==> src/rtl/l2_access_arbiter_pkg.sv <==
// Shared constants for the L2 access arbiter: FSM encodings, port IDs and
// the saturating-counter helper used by the optional performance counters.
package l2_access_arbiter_pkg;

    localparam logic [1:0] ST_IDLE = 2'd0;
    localparam logic [1:0] ST_WAIT = 2'd1;
    localparam logic [1:0] ST_RESP = 2'd2;

    localparam logic PORT_I = 1'b0;
    localparam logic PORT_D = 1'b1;

    localparam logic [31:0] CNT_SAT = 32'hFFFF_FFFF;

    function automatic logic [31:0] sat_inc(input logic [31:0] value);
        return (value == CNT_SAT) ? value : value + 32'd1;
    endfunction

endpackage

==> src/rtl/l2_arb_rr_pick.sv <==
// Combinational 2-way round-robin picker: on a tie the port that did not
// win last time is chosen; a lone request is always granted.
module l2_arb_rr_pick
    import l2_access_arbiter_pkg::*;
(
    input  logic req0,
    input  logic req1,
    input  logic last_grant,
    output logic grant_valid,
    output logic grant_id
);

    always_comb begin
        grant_valid = req0 | req1;
        if (req0 && req1) begin
            grant_id = ~last_grant;
        end else begin
            grant_id = req1 ? PORT_D : PORT_I;
        end
    end

endmodule

==> src/rtl/l2_access_arbiter.sv <==
// Shares the single L2 lookup port between L1-I (port 0) and L1-D (port 1),
// one access in flight. Optional hit/miss counters: define L2_ARB_PERF_CNT_EN.
module l2_access_arbiter
    import l2_access_arbiter_pkg::*;
#(
    parameter int ADDR_W = 32,
    parameter int DATA_W = 32
) (
    input  logic              clk,
    input  logic              rst,
    input  logic              req0,
    input  logic [ADDR_W-1:0] addr0,
    input  logic              req1,
    input  logic [ADDR_W-1:0] addr1,
    output logic              rsp_valid0,
    output logic              rsp_valid1,
    output logic [DATA_W-1:0] rsp_data,
    output logic              rsp_hit,
    output logic              l2_req,
    output logic [ADDR_W-1:0] l2_addr,
    input  logic              l2_done,
    input  logic              l2_hit,
    input  logic [DATA_W-1:0] l2_rdata,
    output logic              busy,
    output logic              protocol_err,
    output logic [31:0]       l2_hit_count,
    output logic [31:0]       l2_miss_count
);

    // Handshake: a requester holds reqN (and addrN) high until it samples
    // rsp_validN=1, then drops req on that same edge. l2_req stays high with a
    // stable l2_addr until l2_done pulses; l2_hit/l2_rdata count only with it.
    logic [1:0]        state;
    logic              last_grant;
    logic              owner;
    logic [ADDR_W-1:0] addr_q;
    logic [DATA_W-1:0] data_q;
    logic              hit_q;
    logic              perr_q;
    logic              grant_valid;
    logic              grant_id;

    l2_arb_rr_pick u_pick (
        .req0       (req0),
        .req1       (req1),
        .last_grant (last_grant),
        .grant_valid(grant_valid),
        .grant_id   (grant_id)
    );

    always_ff @(posedge clk) begin
        if (rst) begin
            state      <= ST_IDLE;
            last_grant <= PORT_D;
            owner      <= PORT_I;
            addr_q     <= '0;
            data_q     <= '0;
            hit_q      <= 1'b0;
            perr_q     <= 1'b0;
        end else begin
            case (state)
                ST_IDLE: begin
                    if (grant_valid) begin
                        owner      <= grant_id;
                        last_grant <= grant_id;
                        addr_q     <= (grant_id == PORT_D) ? addr1 : addr0;
                        state      <= ST_WAIT;
                    end
                end
                ST_WAIT: begin
                    if (l2_done) begin
                        data_q <= l2_rdata;
                        hit_q  <= l2_hit;
                        state  <= ST_RESP;
                    end
                end
                ST_RESP: state <= ST_IDLE;
                default: state <= ST_IDLE;
            endcase
            // A completion with nothing outstanding is a protocol violation.
            if (l2_done && state != ST_WAIT) begin
                perr_q <= 1'b1;
            end
        end
    end

    assign l2_req       = (state == ST_WAIT);
    assign l2_addr      = addr_q;
    assign busy         = (state != ST_IDLE);
    assign rsp_valid0   = (state == ST_RESP) && (owner == PORT_I);
    assign rsp_valid1   = (state == ST_RESP) && (owner == PORT_D);
    assign rsp_data     = data_q;
    assign rsp_hit      = hit_q;
    assign protocol_err = perr_q;

`ifdef L2_ARB_PERF_CNT_EN
    logic [31:0] hit_cnt;
    logic [31:0] miss_cnt;

    always_ff @(posedge clk) begin
        if (rst) begin
            hit_cnt  <= '0;
            miss_cnt <= '0;
        end else if (state == ST_WAIT && l2_done) begin
            if (l2_hit) begin
                hit_cnt <= sat_inc(hit_cnt);
            end else begin
                miss_cnt <= sat_inc(miss_cnt);
            end
        end
    end

    assign l2_hit_count  = hit_cnt;
    assign l2_miss_count = miss_cnt;
`else
    assign l2_hit_count  = 32'd0;
    assign l2_miss_count = 32'd0;
`endif

endmodule

==> config.mk <==
export PLATFORM = ihp-sg13g2
export DESIGN_NAME = l2_access_arbiter
export DESIGN_NICKNAME = d
export VERILOG_FILES = /design/src/rtl/l2_access_arbiter_pkg.sv /design/src/rtl/l2_arb_rr_pick.sv /design/src/rtl/l2_access_arbiter.sv
export SDC_FILE = /design/constraint.sdc
export NUM_CORES = 1
export LEC_CHECK = 0
export BUFFER_PORTS_ARGS = -buffer_cell sg13g2_buf_4
export CAP_MARGIN = 30
export CELL_PAD_IN_SITES_DETAIL_PLACEMENT = 1
export CELL_PAD_IN_SITES_GLOBAL_PLACEMENT = 2
export CORE_UTILIZATION = 28
export DETAILED_ROUTE_END_ITERATION = 7
export PLACE_DENSITY = 0.92
export SLEW_MARGIN = 20
export SYNTH_ARGS = -nofsm -noshare
export SYNTH_HDL_FRONTEND = slang
export SYNTH_HIERARCHICAL = 1
export SYNTH_SLANG_ARGS = --single-unit
==> constraint.sdc <==
create_clock -name clk -period 1.2 [get_ports clk]
set_input_delay 0.24 -clock clk [delete_from_list [all_inputs] [get_ports clk]]
set_output_delay 0.24 -clock clk [all_outputs]
set_load 0.05 [all_outputs]
Word level (Yosys, flattened, before mapping)
Index checks and enable logic that the tools add are counted.
{"block": "totals", "register_bits": 70, "in_bits": 102, "output_inout_bits": 134, "elab_cells": 30}
{"block": "op_classes", "n_eq_ne": 5, "mux": 6, "bitwise_logic": 3, "n_reduce_logical": 9}
{"op": "32-bit two-way mux", "n": 1}
{"op": "2-bit AND reduction", "n": 3}
{"op": "1-bit logical AND", "n": 4}
{"op": "2-bit two-way mux", "n": 2}
{"op": "2-bit by 1-bit inequality test with 1-bit output (second input constant)", "n": 2}
{"op": "2-bit one-hot mux with 2 select lines", "n": 1}
{"op": "2-bit by 1-bit == test with 1-bit output (second input constant)", "n": 1}
{"op": "2-bit == test (second input constant)", "n": 1}
{"op": "2-bit zero test", "n": 1}
{"op": "1-bit two-way mux", "n": 2}
{"op": "2-bit inequality test (second input constant)", "n": 1}
{"op": "1-bit inverter", "n": 2}
{"op": "2-bit nonzero test", "n": 1}
{"op": "1-bit bitwise OR", "n": 1}

Longest topological paths before layout
Gate-level depths: netlist of run 1.
{"block": "depth", "ltp_word": 3, "mapped_depth": 7, "ltp_nobuf": 5}

Cells and area by module
The synthesis of run 1 kept the hierarchy.
{"module": "l2_access_arbiter", "instances": 1, "cells_per_inst": 375, "area_per_inst_um2": 6713.3, "seq_area_each_um2": 3429.2}
{"module": "l2_arb_rr_pick", "instances": 1, "cells_per_inst": 3, "area_per_inst_um2": 23.6, "seq_area_each_um2": 0.0}

Least setup slack after synthesis of run 1
No wires, ideal clock.
{"block": "synth_timing", "path_kind": "reg2out", "startpoint": "reg state[1]", "endpoint": "out rsp_valid0", "arrival_time_ps": 751, "required_time_ps": 960, "slack_ps": 209, "path_stages_with_launch": 3, "path_buffers": 0, "path_cell_list": "dfrbpq_1 > inv_1 > nor3_1"}
{"block": "synth_via", "elab_chain_len": 2}
{"element": "start: declaration", "line_no": "l2_access_arbiter.sv:33", "rtl": "logic [1:0] state;"}
{"element": "start signal: assignment", "line_no": "l2_access_arbiter.sv:53", "rtl": "state <= ST_IDLE;"}
{"element": "start signal: assignment", "line_no": "l2_access_arbiter.sv:67", "rtl": "state <= ST_WAIT;"}
{"element": "start signal: assignment", "line_no": "l2_access_arbiter.sv:74", "rtl": "state <= ST_RESP;"}
{"element": "2-bit == test", "line_no": "l2_access_arbiter.sv:90", "rtl": "assign rsp_valid0 = (state == ST_RESP) && (owner == PORT_I);"}
{"element": "1-bit logical AND", "line_no": "l2_access_arbiter.sv:90"}
{"element": "end: declaration", "line_no": "l2_access_arbiter.sv:15", "rtl": "output logic rsp_valid0,"}
No other way between the ends.

Worst setup path after layout of run 1
{"block": "layout_timing", "startpoint": "reg state[0]", "endpoint": "out busy"}
{"block": "layout_via", "elab_chain_len": 1}
{"element": "2-bit nonzero test", "line_no": "l2_access_arbiter.sv:89", "rtl": "assign busy = (state != ST_IDLE);"}
{"element": "end: declaration", "line_no": "l2_access_arbiter.sv:24", "rtl": "output logic busy,"}
No other way between the ends.

==> results.json, run 1 <==
{
  "crit_arrival_ps": 870,
  "nets": 751,
  "ir_worst_vdd_mv": 4.74,
  "total_power_mw": 7.59,
  "yosysTopAreaCell": "dfrbpq_1",
  "die_area_um2": 36100,
  "leakage_nw": 831,
  "syn2layout_area_growth_pct": 56.1,
  "num_rows": 40,
  "cp_max_fo": 7,
  "drt_iter0_markers": 106,
  "critPathKind": "reg2out",
  "final_common_cell": "buf_4",
  "die-width_um": 190,
  "synth_top_area_share_pct": 50.9,
  "wl_per_cell_um": 26.7,
  "drive_gt1_share_pct": 31.5,
  "holdWs_ps": 147,
  "grt_first_pass_wirelength_mm": 25.8,
  "hp-class": "in2reg",
  "yosysSeqAreaShare_pct": 50.9,
  "ys_ff_latch": 70,
  "routabilityCongestion": 0.559,
  "fin_setup_tns_ps": 0,
  "dp_hpwl_mm": 15.0,
  "via_per_inst": 4.40,
  "dp_slack_ps": 45.2,
  "drv_cap": 0,
  "worst_slack_ps": 91.0,
  "finClkSkew_ps": 2.25,
  "period_needed_ps": 1110,
  "grt_pass1_vias": 3417,
  "period_share_pct": 92.4,
  "cp.required_ps": 960,
  "io_buffers": 171,
  "drc": 0,
  "mostFrequentLayoutCells": "buf_4 (173), dfrbpq_1 (70), tiehi (70), mux2_1 (65), tielo (64)",
  "cts_tree": "built",
  "violations": "max-fanout violations",
  "syn_area_per_cell_um2": 17.8,
  "firstDrtPassIters": 4,
  "antenna_found_initial": 0,
  "dieHeight_um": 190,
  "grt_max_degree": 17,
  "finalSetupViolations": 0,
  "antennaDiodeCount": 0,
  "worst_setup_path_start_kind": "flop",
  "syn_inst": 378,
  "finalInstanceArea_um2": 10500,
  "htreeDepth": 4,
  "clockBufferDepth": 2,
  "tap_cells": 0,
  "postCtsSetupBuffers": 0,
  "powerDensity_nw_per_um2": 722,
  "cts-root-buf": "buf_8",
  "synth_area_leaders": "dfrbpq_1 (51%), mux2_1 (18%), buf_1 (8.0%)",
  "max-slew-margin-rel_pct": 92.2,
  "clock-sinks": 70,
  "yosys_warnings": 4,
  "finalHoldViolCount": 0,
  "dp.cells": 627,
  "vias": 2888,
  "fmax_ghz": 0.902,
  "utilization_pct": 45.0,
  "placed_cell_area_um2": 9690,
  "cp-end-kind": "output pin",
  "report.final.slew_viol_count": 0,
  "fillers": 1590,
  "drv_fanout": 1,
  "cts_hold_buf": 0,
  "yosysUniqueCellTypes": 23,
  "cts_buffers": 17,
  "core_area_um2": 23400,
  "io_pins": 236,
  "clk_pin_slew_ps": 30,
  "drt.antenna.violating_nets": 0,
  "initial_core_util_pct": 28.8,
  "grt_use_total_pct": 6.47,
  "syn-cell-area_um2": 6740,
  "tightestPinTransition_ps": 196,
  "layout.cells.non_filler": 657,
  "gr-total-overflow": 0,
  "status": "finished with violations",
  "wl_mm": 17.5,
  "ctsResizeCount": 0,
  "clk_latency_ps": 290
}
==> logic make-up after synthesis <==
kind of cell | share of synthesized area, %
AND/OR/NAND/NOR | 10.6
flip-flops | 50.9
other | 0.215
multiplexers | 17.5
AO/OA/AOI/OAI | 5.31
buffers and inverters | 15.5
==> synthesized netlist by cell type (all sizes together) <==
library cell  number
a21o               1
a21oi              3
buf               86
dfrbpq            70
inv               38
mux2              65
nand2              1
nand2b             1
nand3             33
nand3b             2
nor2               3
nor2b             34
nor3               3
o21ai             35
or2                1
tiehi              1
tielo              1
==> cell type report <==
class                   instances  area, um2  area share (%)
clock buffers                  17        749            7.13
clock inverters                10       54.4           0.518
inverters                      38        207            1.97
multi-input cells             182       2250            21.4
flip-flops and latches         70       3430            32.6
tie cells                     134        973            9.25
repair buffers                206       2850            27.1
==> worst max-delay path, cell delays in order (launching register included) <==
cell	delay, ps
dfrbpq_1	260
nor2_2	100
inv_1	80
buf_4	150
==> state kept, by name, summed over array words and instances (netlist names) <==
register	cells
l2_addr	32
state	2
last_grant	1
rsp_data	32
owner	1
protocol_err	1
rsp_hit	1
==> power breakdown <==
group	switching (mW)	internal [mW]	total [mW]
registers	0.0655	3.36	3.43
logic	0.767	0.549	1.32
clock network	0.829	2.02	2.85
total	1.66	5.93	7.59
==> layer usage <==
layer	track usage [%]	up-vias	part of all wire, %	wire length, um
Metal3	10.0	18	42	7430
Metal5	0	-	0	0
Metal2	16.4	1224	57	9920
Metal1	-	1646	-	-
Metal4	0.210	0	0.91	160
==> final timing paths <==
check	startpoint	end	slack, ps	cells after the start
worst min-delay path	l2_done	protocol_err$_SDFFE_PP0P_	150	3
worst max register to register	state[0]$_SDFFE_PP0P_	l2_addr[16]$_SDFFE_PP0P_	140	5
worst min register to register	protocol_err$_SDFFE_PP0P_	protocol_err$_SDFFE_PP0P_	290	2
worst max-delay path	state[0]$_SDFFE_PP0P_	busy	90	3
(Power assumes the default switching activity.)
==> run 2, diff against run 1 <==
--- a/config.mk
+++ b/config.mk
@@ -10,6 +10,7 @@
 export CELL_PAD_IN_SITES_DETAIL_PLACEMENT = 1
 export CELL_PAD_IN_SITES_GLOBAL_PLACEMENT = 2
 export CORE_UTILIZATION = 28
+export CTS_BUF_LIST = sg13g2_buf_8
 export DETAILED_ROUTE_END_ITERATION = 7
 export PLACE_DENSITY = 0.92
 export SLEW_MARGIN = 20
==> run 2 against run 1 <==
The run still ends with max-fanout violations unresolved. Die area unchanged. Maximum frequency up 3.4%. Critical path depth unchanged. Sequential share of layout area up 1.2 points. Clock power down 40%. Largest power group unchanged. Count of clock-buffer cells in the layout unchanged.
==> results.json, run 2 (synthesis results as in run 1) <==
{
  "status": "finished with violations",
  "violations": "max-fanout violations",
  "clockBufferDepth": 2,
  "antennaDiodeCount": 0,
  "cpPeakStageDelay_ps": 230,
  "cp-end-kind": "output pin",
  "critPathLaunch": "state[0]$_SDFFE_PP0P_",
  "rrSetupSlack_ps": 150,
  "io_pins": 236,
  "routabilityCongestion": 0.559,
  "grt_pass1_vias": 3430,
  "powerDensity_nw_per_um2": 637,
  "cp.required_ps": 960,
  "hp-class": "in2reg",
  "total_power_mw": 6.46,
  "report.final.slew_viol_count": 0,
  "final_common_cell": "buf_4",
  "cp_max_fo": 7,
  "fmax_ghz": 0.933,
  "syn2layout_area_growth_pct": 50.6,
  "gr-total-overflow": 0,
  "period_needed_ps": 1070,
  "fillers": 1619,
  "clock-sinks": 70,
  "finalSetupViolations": 0,
  "cts-root-buf": "buf_8",
  "finClkSkew_ps": 3.66,
  "cts_buffers": 17,
  "grt_use_total_pct": 6.58,
  "path_delay_family": "flip-flops",
  "clk_latency_ps": 230,
  "dieHeight_um": 190,
  "die_area_um2": 36100,
  "ir_worst_vdd_mv": 4.83,
  "dp_hpwl_mm": 15.0,
  "tightestPinTransition_ps": 195,
  "critPathKind": "reg2out",
  "drt.antenna.violating_nets": 0,
  "firstDrtPassIters": 4,
  "rr_startpoint": "state[0]$_SDFFE_PP0P_",
  "finalHoldViolCount": 0,
  "initial_core_util_pct": 28.8,
  "cts_hold_buf": 0,
  "utilization_pct": 43.4,
  "num_rows": 40,
  "grt_max_degree": 17,
  "antenna_found_initial": 0,
  "rsz0062_at_grt": "no",
  "period_share_pct": 89.4,
  "drv_cap": 0,
  "cts_tree": "built",
  "leakage_nw": 844,
  "tap_cells": 0,
  "drt_iter0_markers": 94,
  "cpMaxStageDelayCell": "dfrbpq_1",
  "ctsResizeCount": 0,
  "htreeDepth": 4,
  "io_buffers": 171,
  "max-slew-margin-rel_pct": 92.2,
  "fin_setup_tns_ps": 0,
  "drv_fanout": 1,
  "drc": 0,
  "wl_mm": 17.5,
  "drive_gt1_share_pct": 31.7,
  "wl_per_cell_um": 26.7,
  "crit_arrival_ps": 830,
  "core_area_um2": 23400,
  "cp.depth": 3,
  "cp_cell_sequence": "nor2_2, inv_1, buf_4",
  "grt_first_pass_wirelength_mm": 26.0,
  "worst_r2r_path_depth": 5,
  "worst-path-buf-inv": 2,
  "nets": 748,
  "worst_setup_path_start_kind": "flop",
  "die-width_um": 190,
  "mostFrequentLayoutCells": "buf_4 (173), dfrbpq_1 (70), tiehi (70), mux2_1 (65), tielo (64)",
  "postCtsSetupBuffers": 0,
  "via_per_inst": 4.39,
  "clk_pin_slew_ps": 30,
  "worstReg2RegEnd": "rsp_data[9]$_SDFFE_PP0P_",
  "vias": 2868,
  "worstSetupEndpoint": "busy"
}
run 2: changes by cell type in the layout (fill, tap and decap cells not counted), sizes merged:
cell	before	now
buf	223	220
run 2: power breakdown:
group / total, mW / switching, mW / internal [mW]
clock: 1.72 / 0.668 / 1.05
sequential: 3.43 / 0.0641 / 3.36
combinational: 1.31 / 0.764 / 0.546
total: 6.46 / 1.50 / 4.96
run 2: worst min path at each step:
stage	startpoint	endpoint	slack, ps	cells after the start
floorplan	state[1]$_SDFFE_PP0P_	state[0]$_SDFFE_PP0P_	280	1
global placement	protocol_err$_SDFFE_PP0P_	protocol_err$_SDFFE_PP0P_	280	2
detailed placement	protocol_err$_SDFFE_PP0P_	protocol_err$_SDFFE_PP0P_	290	2
CTS	l2_done	protocol_err$_SDFFE_PP0P_	200	3
global route	l2_done	protocol_err$_SDFFE_PP0P_	190	3
finish	l2_done	protocol_err$_SDFFE_PP0P_	210	3
run 2: per-layer routing:
metal | global-route usage, % | wire length (um) | vias up
Metal4 | 0.210 | 143 | 0
Metal5 | 0 | 0 | -
Metal2 | 16.8 | 9900 | 1221
Metal1 | - | - | 1635
Metal3 | 10.1 | 7420 | 12
run 2: layout make-up:
cell class                 instances  area (um2)  share of cell area (%)
multi-input combinational        182        2250                    22.2
sequential                        70        3430                    33.8
clock inverter                    10        54.4                   0.537
tie                              134         973                    9.59
inverter                          38         207                    2.04
timing repair buffer             203        2830                    27.9
clock buffer                      17         401                    3.95
run 2: tightest hold or removal path, stage by stage:
cell and delay [ps]:
buf_4 60, a21oi_1 60, nor2_1 30
run 2: through the flow:
stage / cell area, um2 / setup slack (ps) / std cells / hold WS [ps]
2_1_floorplan: 7690 / 209 / 510 / 281
3_3_place_gp: 9690 / 53.8 / 627 / 277
3_5_place_dp: 9690 / 45.2 / 627 / 287
4_1_cts: 10100 / 91.3 / 654 / 196
5_1_grt: 10100 / 15.6 / 654 / 194
6_report: 10100 / 128 / 654 / 206
==> run 3, diff against run 2 <==
--- a/config.mk
+++ b/config.mk
@@ -5,7 +5,7 @@
 export SDC_FILE = /design/constraint.sdc
 export NUM_CORES = 1
 export LEC_CHECK = 0
-export BUFFER_PORTS_ARGS = -buffer_cell sg13g2_buf_4
+export BUFFER_PORTS_ARGS = -buffer_cell sg13g2_buf_2
 export CAP_MARGIN = 30
 export CELL_PAD_IN_SITES_DETAIL_PLACEMENT = 1
 export CELL_PAD_IN_SITES_GLOBAL_PLACEMENT = 2
==> run 3 against run 2 <==
The flow still finishes with violations (max-fanout violations). Global-route usage is 0.15 points lower. Total power is 1.9% lower. Critical endpoint is now l2_addr[3]$_SDFFE_PP0P_. Worst hold slack better by 3.4 ps.
==> results.json, run 3 (synthesis results as in run 1) <==
{
  "status": "finished with violations",
  "violations": "max-fanout violations",
  "cts_buffers": 17,
  "path_delay_family": "buffers and inverters",
  "crit_arrival_ps": 1180,
  "cts-root-buf": "buf_8",
  "drt_iter0_markers": 108,
  "worst_slack_ps": 126,
  "cpMaxStageDelayCell": "dfrbpq_1",
  "clock-sinks": 70,
  "die-width_um": 190,
  "via_per_inst": 4.51,
  "drv_fanout": 1,
  "final_common_cell": "buf_2",
  "worst_setup_path_start_kind": "flop",
  "critPathLaunch": "last_grant$_SDFFE_PP1P_",
  "routabilityCongestion": 0.550,
  "register_area_um2": 3430,
  "rr_startpoint": "last_grant$_SDFFE_PP1P_",
  "cp_max_fo": 7,
  "drv_cap": 0,
  "report.final.slew_viol_count": 0,
  "ctsResizeCount": 0,
  "period_needed_ps": 1070,
  "critPathKind": "reg2reg",
  "antenna_found_initial": 0,
  "grt_pass1_vias": 3356,
  "hp-class": "in2reg",
  "finalHoldViolCount": 0,
  "holdCritStartpoint": "rst",
  "cp-end-kind": "flop",
  "cp_cell_sequence": "a21oi_1, buf_2, buf_1, mux2_1, nand3_1, o21ai_1",
  "io_pins": 236,
  "dieHeight_um": 190,
  "fmax_ghz": 0.931,
  "clockBufferDepth": 2,
  "dp_slack_ps": 19.8,
  "htreeDepth": 4,
  "wl_mm": 17.5,
  "drc": 0,
  "nets": 749,
  "wl_per_cell_um": 26.7,
  "finalSetupViolations": 0,
  "leakage_nw": 871,
  "grt_max_degree": 17,
  "rsz0062_at_grt": "no",
  "powerDensity_nw_per_um2": 691,
  "io_buffers": 171,
  "fin_setup_tns_ps": 0,
  "period_share_pct": 89.5,
  "gr-total-overflow": 0,
  "fillers": 1712,
  "grt_use_total_pct": 6.42,
  "cts_hold_buf": 0,
  "num_rows": 40,
  "cp.required_ps": 1310,
  "antennaDiodeCount": 0,
  "postCtsSetupBuffers": 0,
  "clk_latency_ps": 230,
  "syn2layout_area_growth_pct": 36.1,
  "drt.antenna.violating_nets": 0,
  "grt_first_pass_wirelength_mm": 25.4,
  "cpPeakStageDelay_ps": 190,
  "tap_cells": 0,
  "die_area_um2": 36100,
  "holdWs_ps": 209,
  "firstDrtPassIters": 4,
  "multiInputGateArea_um2": 2250,
  "mostFrequentLayoutCells": "buf_2 (179), dfrbpq_1 (70), tiehi (70), mux2_1 (65), tielo (64)",
  "finClkSkew_ps": 2.41,
  "core_area_um2": 23400,
  "tightestPinTransition_ps": 175,
  "ir_worst_vdd_mv": 7.31,
  "initial_core_util_pct": 28.8,
  "worst-path-buf-inv": 2,
  "clk_pin_slew_ps": 30,
  "vias": 2952,
  "max-slew-margin-rel_pct": 93.0,
  "drive_gt1_share_pct": 30.8,
  "cts_tree": "built",
  "dp_hpwl_mm": 14.6
}
run 3: changes by cell type in the layout (fill, tap and decap cells not counted):
cell   before  now
buf_1      15   21
buf_2      10  179
buf_8      22   19
buf_4     173    2
run 3: metrics by stage:
step | cells | area, um2 | utilization, % | power (mW)
6_report | 655 | 9170 | 39.2 | 6.34
5_1_grt | 655 | 9170 | 39.2 | 6.60
4_1_cts | 655 | 9170 | 39.2 | 6.40
3_5_place_dp | 628 | 8710 | 37.3 | 4.60
3_3_place_gp | 628 | 8710 | 37.3 | 4.58
2_1_floorplan | 510 | 7690 | - | 4.33
run 3: final cells by class:
cell class                 count  share of cell area, %
timing repair buffer         204                   20.2
clock inverter                10                  0.594
inverter                      38                   2.26
sequential                    70                   37.4
clock buffer                  17                   4.37
tie                          134                   10.6
multi-input combinational    182                   24.6
run 3: metal layers:
layer	wire length (um)	GRT usage, %
Metal2	9980	16.7
Metal3	7350	9.73
Metal4	125	0
Metal5	0	0
run 3: worst paths after layout:
check / end / slack [ps] / cells past startpoint
max: l2_addr[3]$_SDFFE_PP0P_ / 130 / 6
min: rsp_data[3]$_SDFFE_PP0P_ / 210 / 2
max reg2reg: l2_addr[3]$_SDFFE_PP0P_ / 130 / 6
min reg2reg: protocol_err$_SDFFE_PP0P_ / 280 / 2
run 3: power by group:
| part | internal [mW] | total [mW] | switching (mW) |
|---|---|---|---|
| Combinational | 0.400 | 1.17 | 0.767 |
| Clock | 1.05 | 1.75 | 0.699 |
| Sequential | 3.36 | 3.42 | 0.0550 |
